==> config.mk <==
export PLATFORM = ihp-sg13g2
export DESIGN_NAME = stopwatch_lap_core_flat
export DESIGN_NICKNAME = d
export VERILOG_FILES = /design/src/rtl/stopwatch_lap_if.sv /design/src/rtl/stopwatch_lap_core.sv /design/src/flat_wrapper.sv
export SDC_FILE = /design/constraint.sdc
export NUM_CORES = 1
export LEC_CHECK = 0
export BUFFER_PORTS_ARGS = -buffer_cell sg13g2_buf_4
export CAP_MARGIN = 20
export CORE_ASPECT_RATIO = 1.25
export CORE_UTILIZATION = 63
export DETAILED_ROUTE_END_ITERATION = 16
export HOLD_SLACK_MARGIN = 0.08
export PLACE_DENSITY = 0.88
export SLEW_MARGIN = 20
export SYNTH_ARGS = -nofsm -noshare
export SYNTH_HDL_FRONTEND = slang
export SYNTH_SLANG_ARGS = --single-unit
==> constraint.sdc <==
create_clock -name clk -period 7.8 [get_ports clk]
set_input_delay 1.17 -clock clk [delete_from_list [all_inputs] [get_ports clk]]
set_output_delay 1.17 -clock clk [all_outputs]
set_load 0.01 [all_outputs]
==> src/rtl/stopwatch_lap_if.sv <==
// Key-pulse inputs and display/lap outputs of the stopwatch lap core, grouped as one bundle.
// master = pulse generators / display side, slave = stopwatch_lap_core.
interface stopwatch_lap_if #(
  parameter int unsigned MIN_DIGITS = 2,
  parameter int unsigned LAP_DEPTH  = 4
);
  localparam int unsigned TW = 16 + 4 * MIN_DIGITS;
  localparam int unsigned CW = $clog2(LAP_DEPTH) + 1;

  logic          start_pulse;
  logic          pause_pulse;
  logic          clear_pulse;
  logic          lap_pulse;
  logic          lap_rd_pulse;
  logic          count_down;
  logic [TW-1:0] preset_bcd;

  logic [TW-1:0] time_bcd;
  logic          running;
  logic          alarm;
  logic          tick_10ms;
  logic [TW-1:0] lap_bcd;
  logic [CW-1:0] lap_count;
  logic          lap_overflow;

  modport master (
    output start_pulse, pause_pulse, clear_pulse, lap_pulse, lap_rd_pulse, count_down,
    output preset_bcd,
    input  time_bcd, running, alarm, tick_10ms, lap_bcd, lap_count, lap_overflow
  );

  modport slave (
    input  start_pulse, pause_pulse, clear_pulse, lap_pulse, lap_rd_pulse, count_down,
    input  preset_bcd,
    output time_bcd, running, alarm, tick_10ms, lap_bcd, lap_count, lap_overflow
  );
endinterface

==> src/rtl/stopwatch_lap_core.sv <==
// Stopwatch core: control FSM, 10 ms prescaler, BCD time counter and lap FIFO in one domain.
// Optional countdown mode is enabled by defining COUNTDOWN_EN.
module stopwatch_lap_core #(
  parameter int unsigned CLK_DIV    = 1_000_000,
  parameter int unsigned MIN_DIGITS = 2,
  parameter int unsigned LAP_DEPTH  = 4
) (
  input logic           clk,
  input logic           reset,
  stopwatch_lap_if.slave bus
);
  localparam int unsigned TW = 16 + 4 * MIN_DIGITS;
  localparam int unsigned ND = 4 + MIN_DIGITS;
  localparam int unsigned CW = $clog2(LAP_DEPTH) + 1;
  localparam int unsigned AW = $clog2(LAP_DEPTH);
  localparam int unsigned PW = $clog2(CLK_DIV);
  localparam logic [PW-1:0] PRESC_MAX = PW'(CLK_DIV - 1);

  // Seconds-tens is the only digit that wraps at 5.
  function automatic logic [3:0] digit_max(input int i);
    return (i == 3) ? 4'd5 : 4'd9;
  endfunction

  function automatic logic [TW-1:0] limit_word();
    logic [TW-1:0] w;
    w = '0;
    for (int i = 0; i < int'(ND); i++) w[4*i +: 4] = digit_max(i);
    return w;
  endfunction

  localparam logic [TW-1:0] LIMIT = limit_word();

  // One BCD increment or decrement with digit-wise carry/borrow ripple.
  function automatic logic [TW-1:0] bcd_step(input logic [TW-1:0] t, input logic down);
    logic [TW-1:0] r;
    logic          c;
    logic [3:0]    d;
    logic [3:0]    mx;
    r = t;
    c = 1'b1;
    for (int i = 0; i < int'(ND); i++) begin
      d  = t[4*i +: 4];
      mx = digit_max(i);
      if (c) begin
        if (!down) begin
          if (d >= mx) begin
            d = 4'd0;
            c = 1'b1;
          end else begin
            d = d + 4'd1;
            c = 1'b0;
          end
        end else begin
          if (d == 4'd0) begin
            d = mx;
            c = 1'b1;
          end else begin
            d = d - 4'd1;
            c = 1'b0;
          end
        end
      end
      r[4*i +: 4] = d;
    end
    return r;
  endfunction

  function automatic logic [TW-1:0] bcd_clamp(input logic [TW-1:0] t);
    logic [TW-1:0] r;
    r = t;
    for (int i = 0; i < int'(ND); i++) begin
      if (t[4*i +: 4] > 4'd9) r[4*i +: 4] = 4'd9;
    end
    return r;
  endfunction

  typedef enum logic [1:0] {StIdle, StRun, StPause, StAlarm} state_e;

  state_e        state_q, state_d;
  logic [PW-1:0] presc_q, presc_d;
  logic [TW-1:0] time_q, time_d;
  logic          mode_q, mode_d;
  logic          loaded_q, loaded_d;

  logic          cd_in;
  logic [TW-1:0] preset_w;
  logic          tick;
  logic [TW-1:0] step_w;
  logic [TW-1:0] goal_w;
  logic [TW-1:0] start_val;

`ifdef COUNTDOWN_EN
  assign cd_in    = bus.count_down;
  assign preset_w = bcd_clamp(bus.preset_bcd);
`else
  logic unused_cd;
  assign cd_in     = 1'b0;
  assign preset_w  = '0;
  assign unused_cd = ^{bus.count_down, bus.preset_bcd, bcd_clamp('0)};
`endif

  assign tick      = (state_q == StRun) && (presc_q == PRESC_MAX);
  assign step_w    = bcd_step(time_q, mode_q);
  assign goal_w    = mode_q ? '0 : LIMIT;
  // After reset no preset has been loaded yet, so a countdown start takes it directly.
  assign start_val = loaded_q ? time_q : preset_w;

  always_comb begin
    state_d  = state_q;
    presc_d  = presc_q;
    time_d   = time_q;
    mode_d   = mode_q;
    loaded_d = loaded_q;
    if (bus.clear_pulse) begin
      state_d  = StIdle;
      presc_d  = '0;
      time_d   = cd_in ? preset_w : '0;
      loaded_d = cd_in;
      mode_d   = cd_in;
    end else begin
      unique case (state_q)
        StIdle: begin
          mode_d = cd_in;
          if (bus.start_pulse) begin
            if (cd_in) begin
              time_d  = start_val;
              state_d = (start_val == '0) ? StAlarm : StRun;
            end else begin
              state_d = StRun;
            end
          end
        end
        StRun: begin
          if (tick) begin
            presc_d = '0;
            time_d  = step_w;
            if (step_w == goal_w) state_d = StAlarm;
            else if (bus.pause_pulse) state_d = StPause;
          end else begin
            presc_d = presc_q + PW'(1);
            if (bus.pause_pulse) state_d = StPause;
          end
        end
        StPause: begin
          if (bus.start_pulse) state_d = StRun;
        end
        StAlarm: ;
        default: state_d = StIdle;
      endcase
    end
  end

  always_ff @(posedge clk or posedge reset) begin
    if (reset) begin
      state_q  <= StIdle;
      presc_q  <= '0;
      time_q   <= '0;
      mode_q   <= 1'b0;
      loaded_q <= 1'b0;
    end else begin
      state_q  <= state_d;
      presc_q  <= presc_d;
      time_q   <= time_d;
      mode_q   <= mode_d;
      loaded_q <= loaded_d;
    end
  end

  // Lap FIFO
  logic [TW-1:0] lap_mem [LAP_DEPTH];
  logic [AW-1:0] wr_q, rd_q;
  logic [CW-1:0] cnt_q;
  logic          ovf_q;
  logic          lap_acc, do_pop, do_wr, lap_drop, fifo_full;

  assign fifo_full = (cnt_q == CW'(LAP_DEPTH));
  assign lap_acc   = bus.lap_pulse && ((state_q == StRun) || (state_q == StPause));
  assign do_pop    = bus.lap_rd_pulse && (cnt_q != '0);
  // A pop in the same cycle frees the slot the new lap goes into.
  assign do_wr     = lap_acc && (!fifo_full || do_pop);
  assign lap_drop  = lap_acc && fifo_full && !do_pop;

  always_ff @(posedge clk or posedge reset) begin
    if (reset) begin
      wr_q  <= '0;
      rd_q  <= '0;
      cnt_q <= '0;
      ovf_q <= 1'b0;
      for (int i = 0; i < int'(LAP_DEPTH); i++) lap_mem[i] <= '0;
    end else if (bus.clear_pulse) begin
      wr_q  <= '0;
      rd_q  <= '0;
      cnt_q <= '0;
      ovf_q <= 1'b0;
    end else begin
      if (do_wr) begin
        lap_mem[wr_q] <= time_q;
        wr_q          <= wr_q + AW'(1);
      end
      if (do_pop) rd_q <= rd_q + AW'(1);
      if (do_wr && !do_pop) cnt_q <= cnt_q + CW'(1);
      else if (!do_wr && do_pop) cnt_q <= cnt_q - CW'(1);
      if (lap_drop) ovf_q <= 1'b1;
    end
  end

  assign bus.time_bcd     = time_q;
  assign bus.running      = (state_q == StRun);
  assign bus.alarm        = (state_q == StAlarm);
  assign bus.tick_10ms    = tick;
  assign bus.lap_bcd      = (cnt_q == '0) ? '0 : lap_mem[rd_q];
  assign bus.lap_count    = cnt_q;
  assign bus.lap_overflow = ovf_q;

endmodule

==> src/flat_wrapper.sv <==
// flat-port wrapper written by rule: the top's interface ports become plain ports
module stopwatch_lap_core_flat 
#(
  parameter int unsigned CLK_DIV    = 1_000_000,
  parameter int unsigned MIN_DIGITS = 2,
  parameter int unsigned LAP_DEPTH  = 4
)
  (clk, reset, bus_start_pulse, bus_pause_pulse, bus_clear_pulse, bus_lap_pulse, bus_lap_rd_pulse, bus_count_down, bus_preset_bcd, bus_time_bcd, bus_running, bus_alarm, bus_tick_10ms, bus_lap_bcd, bus_lap_count, bus_lap_overflow);
  stopwatch_lap_if #(.MIN_DIGITS(MIN_DIGITS), .LAP_DEPTH(LAP_DEPTH)) bus_i ();
  input logic clk;
  input logic reset;
  input wire logic [$bits(bus_i.start_pulse)-1:0] bus_start_pulse;
  input wire logic [$bits(bus_i.pause_pulse)-1:0] bus_pause_pulse;
  input wire logic [$bits(bus_i.clear_pulse)-1:0] bus_clear_pulse;
  input wire logic [$bits(bus_i.lap_pulse)-1:0] bus_lap_pulse;
  input wire logic [$bits(bus_i.lap_rd_pulse)-1:0] bus_lap_rd_pulse;
  input wire logic [$bits(bus_i.count_down)-1:0] bus_count_down;
  input wire logic [$bits(bus_i.preset_bcd)-1:0] bus_preset_bcd;
  output wire logic [$bits(bus_i.time_bcd)-1:0] bus_time_bcd;
  output wire logic [$bits(bus_i.running)-1:0] bus_running;
  output wire logic [$bits(bus_i.alarm)-1:0] bus_alarm;
  output wire logic [$bits(bus_i.tick_10ms)-1:0] bus_tick_10ms;
  output wire logic [$bits(bus_i.lap_bcd)-1:0] bus_lap_bcd;
  output wire logic [$bits(bus_i.lap_count)-1:0] bus_lap_count;
  output wire logic [$bits(bus_i.lap_overflow)-1:0] bus_lap_overflow;
  assign bus_i.start_pulse = bus_start_pulse;
  assign bus_i.pause_pulse = bus_pause_pulse;
  assign bus_i.clear_pulse = bus_clear_pulse;
  assign bus_i.lap_pulse = bus_lap_pulse;
  assign bus_i.lap_rd_pulse = bus_lap_rd_pulse;
  assign bus_i.count_down = bus_count_down;
  assign bus_i.preset_bcd = bus_preset_bcd;
  assign bus_time_bcd = bus_i.time_bcd;
  assign bus_running = bus_i.running;
  assign bus_alarm = bus_i.alarm;
  assign bus_tick_10ms = bus_i.tick_10ms;
  assign bus_lap_bcd = bus_i.lap_bcd;
  assign bus_lap_count = bus_i.lap_count;
  assign bus_lap_overflow = bus_i.lap_overflow;
  stopwatch_lap_core #(.CLK_DIV(CLK_DIV), .MIN_DIGITS(MIN_DIGITS), .LAP_DEPTH(LAP_DEPTH)) u_core (.clk(clk), .reset(reset), .bus(bus_i));
endmodule
Word-level counts from Yosys, hierarchy flattened. Cells that the tools add are included.

Output and inout port bits: 55. Input bits: 32. Word-level logic and storage cells: 156. Flip-flop bits (word level): 151.

$add $sub $neg: 17. Reduce and logical (&&, ||, !) cells: 35. Mux-type cells: 73. Bitwise gates (word level): 3. Eq/ne operators: 7. Magnitude comparators: 9.

Operators with widths (number): 2-to-1 mux 24 bit (8); bitwise mux 96 bit (1); 2-to-1 mux 4 bit (23); 2-to-1 mux 20 bit (3); binary-select mux 24 bit (select 2 bit) (1); demux 24 bit (select 2 bit) (1); adder 4 x 1 -> 4 bit (second input constant) (6); equality test 24 bit (1); zero test 4 bit (6); subtractor 4 x 1 -> 4 bit (second input constant) (6); 2-to-1 mux 1 bit (23); adder 20 x 1 -> 20 bit (second input constant) (1); equality test 20 bit (second input constant) (1); >= comparator 4 bit (second input constant) (5); 2-to-1 mux 2 bit (9); nonzero test 2 bit (6); logical AND 1 bit (9); 2-to-1 mux 3 bit (3); >= comparator 3 bit (second input constant) (2); inverter 2 -> 3 bit (2); AND reduction 2 bit (3); nonzero test 3 bit (2); adder 2 x 1 -> 2 bit (second input constant) (2); equality test 2 bit (second input constant) (2); 15 further kinds (18).

Longest topological paths before layout. Gate-level depths: netlist of run 1.

Depth after elaboration: 13. Gate-level depth with buffers: 9. Gate-level depth less buffers: 7.

Worst setup path before layout of run 1. OpenSTA, ideal clock, no wires.

Path kind: register -> output. From: register u_core.rd_q[0]. To: output bus_lap_bcd[21]. Required time: 6630 ps. Buffers on the path: 2. Stages on the path, launching flop included: 5. Setup slack: 5589 ps. Arrival: 1041 ps. Cells stage by stage: dfrbpq_1 > buf_1 > buf_1 > mux4_1 > nor2b_1.

Longest elaborated chain between the ends: 5.

RTL lines: from (decl) (line stopwatch_lap_core.sv:171) `logic [AW-1:0] wr_q, rd_q;`; from (signal assigned) (line stopwatch_lap_core.sv:200) `if (do_pop) rd_q <= rd_q + AW'(1);`; inverter 2 -> 3 bit (implied by the code) (line stopwatch_lap_core.sv:211) `assign bus.lap_bcd = (cnt_q == '0) ? '0 : lap_mem[rd_q];`; binary-select mux 24 bit (select 2 bit) (line stopwatch_lap_core.sv:211); 2-to-1 mux 24 bit (implied by the code) (2 in series) (line stopwatch_lap_core.sv:211); 2-to-1 mux 24 bit (line stopwatch_lap_core.sv:211); to (decl) (line flat_wrapper.sv:23) `output wire logic [$bits(bus_i.lap_bcd)-1:0] bus_lap_bcd;`.

Every way passes these cells. The select of a mux whose other input is x is not followed.

Worst setup path in the final report of run 1.
From: register u_core.rd_q[1]. To: output bus_lap_bcd[17].

The elaborated chain is that of the path after synthesis.

==> results of run 1 <==
[cells by family (layout without fill, tap and decap cells)]
| logic type | after synthesis | after routing | share of synthesized area |
|---|---|---|---|
| and+or+nand+nor | 250 | 250 | 0.1650 |
| DFF | 150 | 150 | 0.5403 |
| AOI/OAI and AO/OA | 121 | 121 | 0.08191 |
| buffers and inverters | 87 | 227 | 0.05216 |
| muxes | 78 | 78 | 0.1393 |
| xor gates and xnor gates | 20 | 20 | 0.02134 |
[cell usage in the layout, fill, tap and decap left out, types with 16 or more instances in the layout]
master / netlist / final
buf_16: 0 / 16
buf_1: 35 / 81
mux4_1: 24 / 24
nand3_1: 17 / 17
nor2_1: 46 / 46
nand2_1: 73 / 73
o21ai_1: 78 / 78
buf_8: 1 / 33
buf_4: 11 / 61
nor3_1: 17 / 17
mux2_1: 54 / 54
inv_1: 24 / 34
nor2b_1: 30 / 30
nand4_1: 18 / 18
dfrbpq_1: 150 / 150
a21oi_1: 38 / 38
[critical path, cell delays in order, from the launching register on]
cell and delay, ps:
dfrbpq_1 370, buf_1 340, buf_1 280, mux4_1 140
nor2b_1 140, buf_4 130
[worst paths after layout]
kind                                    startpoint                 endpoint  slack (ps)  cells past startpoint
worst max-delay path                u_core.rd_q[1]          bus_lap_bcd[17]        4860                      5
worst min-delay path            u_core.lap_mem[63]       u_core.lap_mem[63]         280                      2
worst max register to register   u_core.state_q[0]       u_core.lap_mem[93]        5560                      8
worst min register to register  u_core.lap_mem[63]       u_core.lap_mem[63]         280                      2
max in group asynchronous                    reset       u_core.lap_mem[73]        5720                      6
min in group asynchronous                    reset  u_core.bus.time_bcd[19]        1040                      2
[cell type report]
class                      count  area [um^2]  share of cell area
clock buffer                  49         1504             0.09361
timing repair buffer         142         1473             0.09169
multi-input combinational    469         5543              0.3450
clock inverter                10        54.43            0.003388
sequential                   150         7348              0.4573
inverter                      26        145.2            0.009033
[flip-flops by register name, indices dropped and copies added (netlist names)]
signal and flops:
u_core.bus.lap_overflow 1, u_core.bus.lap_count 3, u_core.rd_q 2, u_core.wr_q 2, u_core.bus.time_bcd 24, u_core.state_q 2
u_core.lap_mem 96, u_core.presc_q 20
[layer usage]
| metal | GRT usage | vias to the layer above |
|---|---|---|
| Metal5 | 0 | - |
| Metal1 | - | 2891 |
| Metal3 | 0.1505 | 311 |
| Metal2 | 0.3338 | 2978 |
| Metal4 | 0.009938 | 12 |
[per-stage QoR]
step                  util  instances  area, um^2  hold slack, ps
finish              0.7544        846       16070           282.1
global route        0.7544        846       16070           293.6
CTS                 0.7544        846       16070           284.6
detailed placement  0.6812        787       14510           276.3
global placement    0.6812        787       14510           270.8
floorplan                -        706       13600           262.2
[power breakdown]
| group | switching (W) | internal, W |
|---|---|---|
| clock | 0.000278 | 0.000612 |
| sequential | 0.00000392 | 0.00105 |
| combinational | 0.0000289 | 0.0000215 |
| total | 0.000311 | 0.00168 |
==> run_results.csv, run 1 <==
group,metric,value,unit
final_layout,syn_to_final_growth,18.14,%
drt,drt_wl_total,28120,um
power_and_ir_drop,p_per_area,124.2,nW/um^2
synthesis,synth_commonest_cells,"dfrbpq_1 (150), o21ai_1 (78), nand2_1 (73)",
sta,fin_ws,4863,ps
sta,grt_setup_unrepaired,"false",
setup_path,critPathMaxFanout,8,
drt,viasPerCell,7.319,
synthesis,synth_top_area_frac,0.5403,
clocking,numCtsBuffers,49,
die,io_pins,87,
sta,tightest_slew,738.2,ps
die,die_x,166.4,um
drt,dr.pass1.iters,5,
sta,drv_fanout,1,
run_status,outcome,"finished with violations",
sta,relSlewSlack,0.7056,
synthesis,synth.distinct_cells,35,
place,pre_cts_ws,4884,ps
clocking,cts.sinks,150,
power_and_ir_drop,leakage,467.5,nW
final_layout,finalNetCount,870,
clocking,clk_pin_slew_worst_paths,30,ps
sta,max_freq,340.5,MHz
power_and_ir_drop,finalPower,0.001995,W
grt,overflow,0,
synthesis,ys_seq_elements,150,
clocking,postCtsResizedCells,0,
sta,final-hold-violation-count,0,
grt,grt_pass1_vias,6185,
place,hpwl,18430,um
clocking,cts_hold_buf,0,
clocking,tritoncts,"done",
setup_path,cp.arrival,1770,ps
power_and_ir_drop,ir_drop,1795,uV
drt,route.metal3.wl,10610,um
die,initial_utilization,0.6386,
drt,drtIter0Drc,626,
clocking,cts_max_level,5,
die,fp.dieArea,33160,um^2
grt,grt_pass1_wl,44510,um
sta,tns,0,ps
setup_path,critPathRequiredTime,6630,ps
run_status,violations,"max-fanout violations",
synthesis,syn_nets,738,
clocking,cts_root_buf,"buf_8",
grt,grt_max_degree,17,
synthesis,synth_top_flop_cell,"dfrbpq_1",
setup_path,setup.worst_path.end_class,"primary output",
final_layout,drive_gt1_frac,0.1395,
synthesis,avgSynthCellArea,19.26,um^2
synthesis,synth_top_area_cell,"dfrbpq_1",
die,core_area,21300,um^2
clocking,clockBufferDepth,3,
final_layout,nFillCells,759,
drt,route.detailed.drc,0,
grt,grtUsageTotal,0.1170,
drt,ant_nets,0,
die,die_h,199.3,um
sta,setup_violations,0,
synthesis,synth_warnings,1,
synthesis,yosysMostFrequentCell,"dfrbpq_1",
clocking,postCtsSetupBuffers,0,
setup_path,cp-start-kind,"flip-flop",
sta,maxSlewViolCount,0,
place,routabilityCongestion,0.4878,
job,maxCapViolCount,0,
drt,avgRoutedWirePerCell,33.24,um
drt,metal2_length,15600,um
synthesis,ys_seq_area_frac,0.5403,
synthesis,syn_area,13600,um^2
synthesis,ys_top_cells_by_area,"dfrbpq_1 (54%), mux2_1 (7.2%), mux4_1 (6.7%), o21ai_1 (5.2%), nand2_1 (3.9%)",
grt,antenna_found_initial,0,
sta,min_period,2937,ps
drt,vias,6192,
drt,metal4_length,1865,um
sta,clock_skew,19.81,ps
clocking,insertion_delay,380,ps
final_layout,diodes,0,
setup_path,criticalPathCategory,"flip-flop to primary output",
synthesis,syn_inst,706,
min_path,holdCritPathClass,"flip-flop to flip-flop",
place,io_buffers,61,
die,taps,0,
drt,top_layer,"Metal5",
sta,finalCritPeriodShare,0.3765,
die,fp-row-count,43,
Note: power is estimated with default switching activity, not from simulation.
==> run 2: changes to the inputs <==
- CORE_UTILIZATION: 63 -> 53
- PLACE_DENSITY: 0.88 -> 0.78
- clock period: 7.8 -> 2.7 ns (I/O delays scaled with it)
==> run_results.csv, run 2 (synthesized netlist as in run 1, its figures left out) <==
group,metric,value,unit
power_and_ir_drop,ir_drop,2749,uV
setup_path,cp.arrival,1630,ps
final_layout,diodes,0,
power_and_ir_drop,p_per_area,356.8,nW/um^2
final_layout,largest_reg_flops,96,
drt,drtIter0Drc,381,
drt,metal4_length,944,um
grt,grt_pass1_wl,41800,um
grt,grtUsageTotal,0.09520,
final_layout,top_register,"u_core.lap_mem",
power_and_ir_drop,switchingPower,0.0008886,W
setup_path,criticalPathCategory,"flip-flop to primary output",
drt,avgRoutedWirePerCell,30.71,um
place,io_buffers,61,
place,hpwl,18850,um
sta,maxSlewViolCount,0,
clocking,cts.sinks,150,
place,routabilityCongestion,0.4937,
run_status,violations,"max-fanout violations",
grt,overflow,0,
power_and_ir_drop,power.internal,0.004865,W
clocking,insertion_delay,370,ps
drt,drt_wl_total,26160,um
clocking,cts_root_buf,"buf_8",
die,die_x,178.3,um
power_and_ir_drop,leakage,698.4,nW
sta,min_period,2031,ps
die,initial_utilization,0.5370,
final_layout,final_area,16130,um^2
sta,tns,0,ps
sta,grt_setup_unrepaired,"false",
drt,route.metal3.wl,10410,um
drt,route.detailed.drc,0,
drt,ant_nets,0,
drt,vias,5894,
power_and_ir_drop,comb_power_share,0.025,
die,die_h,214.1,um
power_and_ir_drop,p_clk_frac,0.445,
sta,max_freq,492.4,MHz
die,fp-row-count,47,
clocking,tritoncts,"done",
clocking,clockBufferDepth,3,
min_path,holdCritPathClass,"input pin to flip-flop",
sta,whs,206.9,ps
final_layout,finalNetCount,876,
final_layout,drive_gt1_frac,0.1444,
final_layout,multi_input_area,5543,um^2
clocking,postCtsResizedCells,0,
die,taps,0,
drt,viasPerCell,6.918,
setup_path,cp-start-kind,"flip-flop",
clocking,numCtsBuffers,49,
grt,grt_max_degree,17,
grt,grt_pass1_vias,5984,
final_layout,layout.area.seq,7348,um^2
clocking,postCtsSetupBuffers,0,
job,maxCapViolCount,0,
clocking,cts_max_level,5,
power_and_ir_drop,swShare,0.1544,
drt,dr.pass1.iters,5,
sta,final-hold-violation-count,0,
final_layout,layout_common_cells,"dfrbpq_1 (150), buf_1 (83), o21ai_1 (78)",
setup_path,critPathRequiredTime,2300,ps
die,fp.dieArea,38170,um^2
sta,setup_violations,0,
final_layout,nFillCells,1169,
sta,clock_skew,6.901,ps
sta,relSlewSlack,0.7597,
drt,metal2_length,14810,um
final_layout,layout_commonest_cell,"dfrbpq_1",
final_layout,syn_to_final_growth,18.57,%
sta,finalCritPeriodShare,0.7522,
setup_path,setup.worst_path.end_class,"primary output",
place,place_area,14570,um^2
setup_path,critPathMaxFanout,8,
die,core_area,25330,um^2
grt,antenna_found_initial,0,
sta,tightest_slew,602.6,ps
run_status,outcome,"finished with violations",
clocking,cts_hold_buf,0,
die,io_pins,87,
sta,drv_fanout,1,
power_and_ir_drop,seq_power_share,0.529,
clocking,clk_pin_slew_worst_paths,30,ps
## run 2: changes by cell type in the layout (fill, tap and decap cells not counted), sizes merged
cell,before,now
buf,191,197
## run 2: critical path, stage by stage, from the launching register on
cell and delay (ps):
dfrbpq_1 220, nand2b_1 230, or3_2 250, or3_1 250, inv_1 160, buf_4 140
## run 2: metal layers
metal   vias to the layer above  global-route usage  share of wire
Metal3                      200              0.1339           0.40
Metal2                     2793              0.2581           0.57
Metal4                        2            0.001880          0.036
Metal5                        -                   0        0.00011
Metal1                     2899                   -              -
## run 2: final timing paths
kind / from / end / slack, ps / cells after the start
min reg2reg: u_core.lap_mem[78] / u_core.lap_mem[78] / 280 / 2
min in group asynchronous: reset / u_core.lap_mem[41] / 290 / 2
max in group asynchronous: reset / u_core.lap_mem[37] / 1640 / 5
min: bus_clear_pulse / u_core.bus.lap_count[1] / 210 / 2
max reg2reg: u_core.state_q[1] / u_core.presc_q[9] / 750 / 9
max: u_core.state_q[1] / bus_tick_10ms / 670 / 5
## run 2: cell type report
cell class,count,share of cell area
Timing Repair Buffer,148,0.09485
Inverter,26,0.009113
Multi-Input combinational cell,469,0.3437
Clock inverter,10,0.003375
Clock buffer,49,0.09327
Sequential cell,150,0.4557
## run 2: power groups by stage
stage               logic (W)  registers [W]  clock network, W
floorplan            0.000104        0.00307                 0
global placement     0.000139        0.00307                 0
detailed placement   0.000144        0.00307                 0
CTS                  0.000146        0.00305           0.00256
global route         0.000157        0.00305           0.00267
finish               0.000145        0.00305           0.00256
## run 2: metrics by stage
| stage | cells | total power, W | setup slack [ps] | utilization |
|---|---|---|---|---|
| floorplan | 706 | 0.003177 | 782.9 | - |
| finish | 852 | 0.005754 | 669.0 | 0.6367 |
| CTS | 852 | 0.005755 | 672.9 | 0.6367 |
| global placement | 793 | 0.003209 | 825.8 | 0.5752 |
| global route | 852 | 0.005869 | 564.0 | 0.6367 |
| detailed placement | 793 | 0.003215 | 779.4 | 0.5752 |
==> run 3: changes to the inputs <==
- ABC_AREA: unset -> 1
- clock period: 2.7 -> 1.7 ns (I/O delays scaled with it)
==> run_results.csv, run 3 <==
group,metric,value,unit
synthesis,ys_seq_elements,150,
grt,overflow,0,
setup_path,setup.worst_path.end_class,"flip-flop",
grt,grt_max_degree,17,
drt,ant_nets,0,
sta,whs,122.2,ps
setup_path,reg2reg_from,"u_core.bus.time_bcd[1]",
run_status,violations,"max-fanout violations",
power_and_ir_drop,finalPower,0.01030,W
place,routabilityCongestion,0.5121,
place,hpwl,20450,um
setup_path,startpoint,"u_core.bus.time_bcd[1]",
setup_path,critPathRequiredTime,1950,ps
synthesis,avgSynthCellArea,14.76,um^2
final_layout,diodes,0,
sta,relSlewSlack,0.8795,
final_layout,layout.area.seq,7354,um^2
synthesis,ys_top_cells_by_area,"dfrbpq_1 (54%), o21ai_1 (11%), nand2_1 (9.9%), a21oi_1 (4.4%), inv_1 (3.5%)",
clocking,cts_max_level,5,
synthesis,synth_top_area_cell,"dfrbpq_1",
synthesis,synth_warnings,1,
die,io_pins,87,
synthesis,synth_top_area_frac,0.5383,
sta,clock_skew,13.18,ps
grt,grtUsageTotal,0.09686,
setup_path,cp-start-kind,"flip-flop",
synthesis,synth_top_flop_cell,"dfrbpq_1",
synthesis,synth_commonest_cells,"nand2_1 (187), o21ai_1 (161), dfrbpq_1 (150)",
drt,viasPerCell,6.095,
synthesis,syn_area,13650,um^2
final_layout,layout_common_cells,"nand2_1 (182), o21ai_1 (161), dfrbpq_1 (147)",
final_layout,drive_gt1_frac,0.1590,
grt,antenna_found_initial,0,
sta,final-hold-violation-count,0,
power_and_ir_drop,p_per_area,607.4,nW/um^2
drt,dr.pass1.iters,4,
clocking,insertion_delay,370,ps
synthesis,syn_nets,957,
synthesis,yosysMostFrequentCell,"nand2_1",
setup_path,criticalPathCategory,"flip-flop to flip-flop",
final_layout,multi_input_area,5447,um^2
clocking,clockBufferDepth,3,
die,core_area,25410,um^2
drt,route.detailed.drc,0,
drt,avgRoutedWirePerCell,24.18,um
final_layout,largest_reg_flops,96,
job,maxCapViolCount,0,
final_layout,syn_to_final_growth,24.20,%
sta,min_period,1618,ps
clocking,numCtsBuffers,49,
die,initial_utilization,0.5372,
grt,grt_pass1_vias,6524,
clocking,clk_pin_slew_worst_paths,30,ps
synthesis,synth.distinct_cells,26,
sta,max_freq,618.1,MHz
die,taps,0,
setup_path,critPathMaxFanout,5,
die,die_h,214.4,um
sta,setup_violations,0,
sta,maxSlewViolCount,0,
final_layout,finalNetCount,1169,
place,io_buffers,61,
drt,drtIter0Drc,455,
die,fp-row-count,47,
drt,drt_wl_total,27680,um
power_and_ir_drop,ir_drop,10830,uV
final_layout,layout_commonest_cell,"nand2_1",
drt,vias,6979,
sta,drv_fanout,1,
min_path,holdCritPathClass,"input pin to async pin",
synthesis,ys_seq_area_frac,0.5383,
sta,tightest_slew,302.3,ps
clocking,cts_root_buf,"buf_8",
final_layout,nFillCells,1204,
synthesis,syn_inst,925,
setup_path,cp.arrival,1870,ps
power_and_ir_drop,leakage,653.7,nW
clocking,cts.sinks,150,
grt,grt_pass1_wl,42720,um
die,fp.dieArea,38290,um^2
run_status,outcome,"finished with violations",
final_layout,top_register,"u_core.lap_mem",
sta,finalCritPeriodShare,0.9517,
clocking,tritoncts,"done",
die,die_x,178.6,um
run 3: worst max-delay path, cell delays in order (launching register included):
cell and delay (ps):
dfrbpq_1 210, nor2_2 60, nand2_2 40, nand2_2 60, nor2_2 100, nand3_1 90
buf_4 110, buf_1 80, inv_2 60, nand2_2 60, a21oi_2 90, nand2_1 70
nor2_1 70, nand3_1 140, nor2_2 90, nand2_2 60, nand2_1 40, nand2_1 50
nand2_1 30
run 3: cell families after synthesis:
family | after synthesis | share of synthesized area
flip-flops | 150 | 0.5383
AO/OA/AOI/OAI | 233 | 0.1566
AND/OR/NAND/NOR | 397 | 0.2350
buffers and inverters | 142 | 0.06699
XOR/XNOR | 3 | 0.003190
run 3: final timing paths:
path | endpoint | slack (ps) | cells past startpoint
worst max register to register | u_core.state_q[1] | 80 | 18
worst max-delay path | u_core.state_q[1] | 80 | 18
max in group asynchronous | u_core.presc_q[1] | 1030 | 4
worst min-delay path | u_core.bus.time_bcd[7] | 120 | 2
min in group clk | u_core.state_q[1] | 140 | 4
worst min register to register | u_core.lap_mem[94] | 280 | 2
run 3: per-stage QoR:
step / worst slack [ps] / instance area, um^2 / utilization / setup TNS [ps] / cells
after floorplan: 211.8 / 13660 / - / 0 / 925
after detailed placement: -2.112 / 15180 / 0.5974 / -2.112 / 1072
after global placement: 63.16 / 15180 / 0.5974 / 0 / 1072
after CTS: 3.846 / 16790 / 0.6608 / 0 / 1135
final: 82.03 / 16960 / 0.6672 / 0 / 1145
after global routing: -50.30 / 16960 / 0.6672 / -90.99 / 1145
run 3: cell type report:
cell class | instances | share of cell area
clock inverters | 10 | 0.003210
inverters | 96 | 0.03285
repair buffers | 207 | 0.1203
multi-input cells | 633 | 0.3212
flip-flops and latches | 150 | 0.4337
clock buffers | 49 | 0.08871
run 3: repair_timing:
item	4_1_cts	5_1_grt
gates resized for setup	6	26
hold buffers	1	0
hold endpoints to repair	3	0
pin swaps	2	13
endpoints found under the setup margin	22	37
setup buffers	3	10
run 3: metal layers:
metal | vias to the layer above | track usage | routed length (um)
Metal5 | - | 0 | 25
Metal3 | 251 | 0.1366 | 10890
Metal2 | 3137 | 0.2604 | 15090
Metal1 | 3588 | - | -
Metal4 | 3 | 0.003515 | 1679
run 3: where the power goes:
| group | switching, W | internal [W] | total [W] |
|---|---|---|---|
| registers | 0.0000619 | 0.00494 | 0.00500 |
| logic | 0.000728 | 0.000527 | 0.00126 |
| clock network | 0.00124 | 0.00280 | 0.00404 |
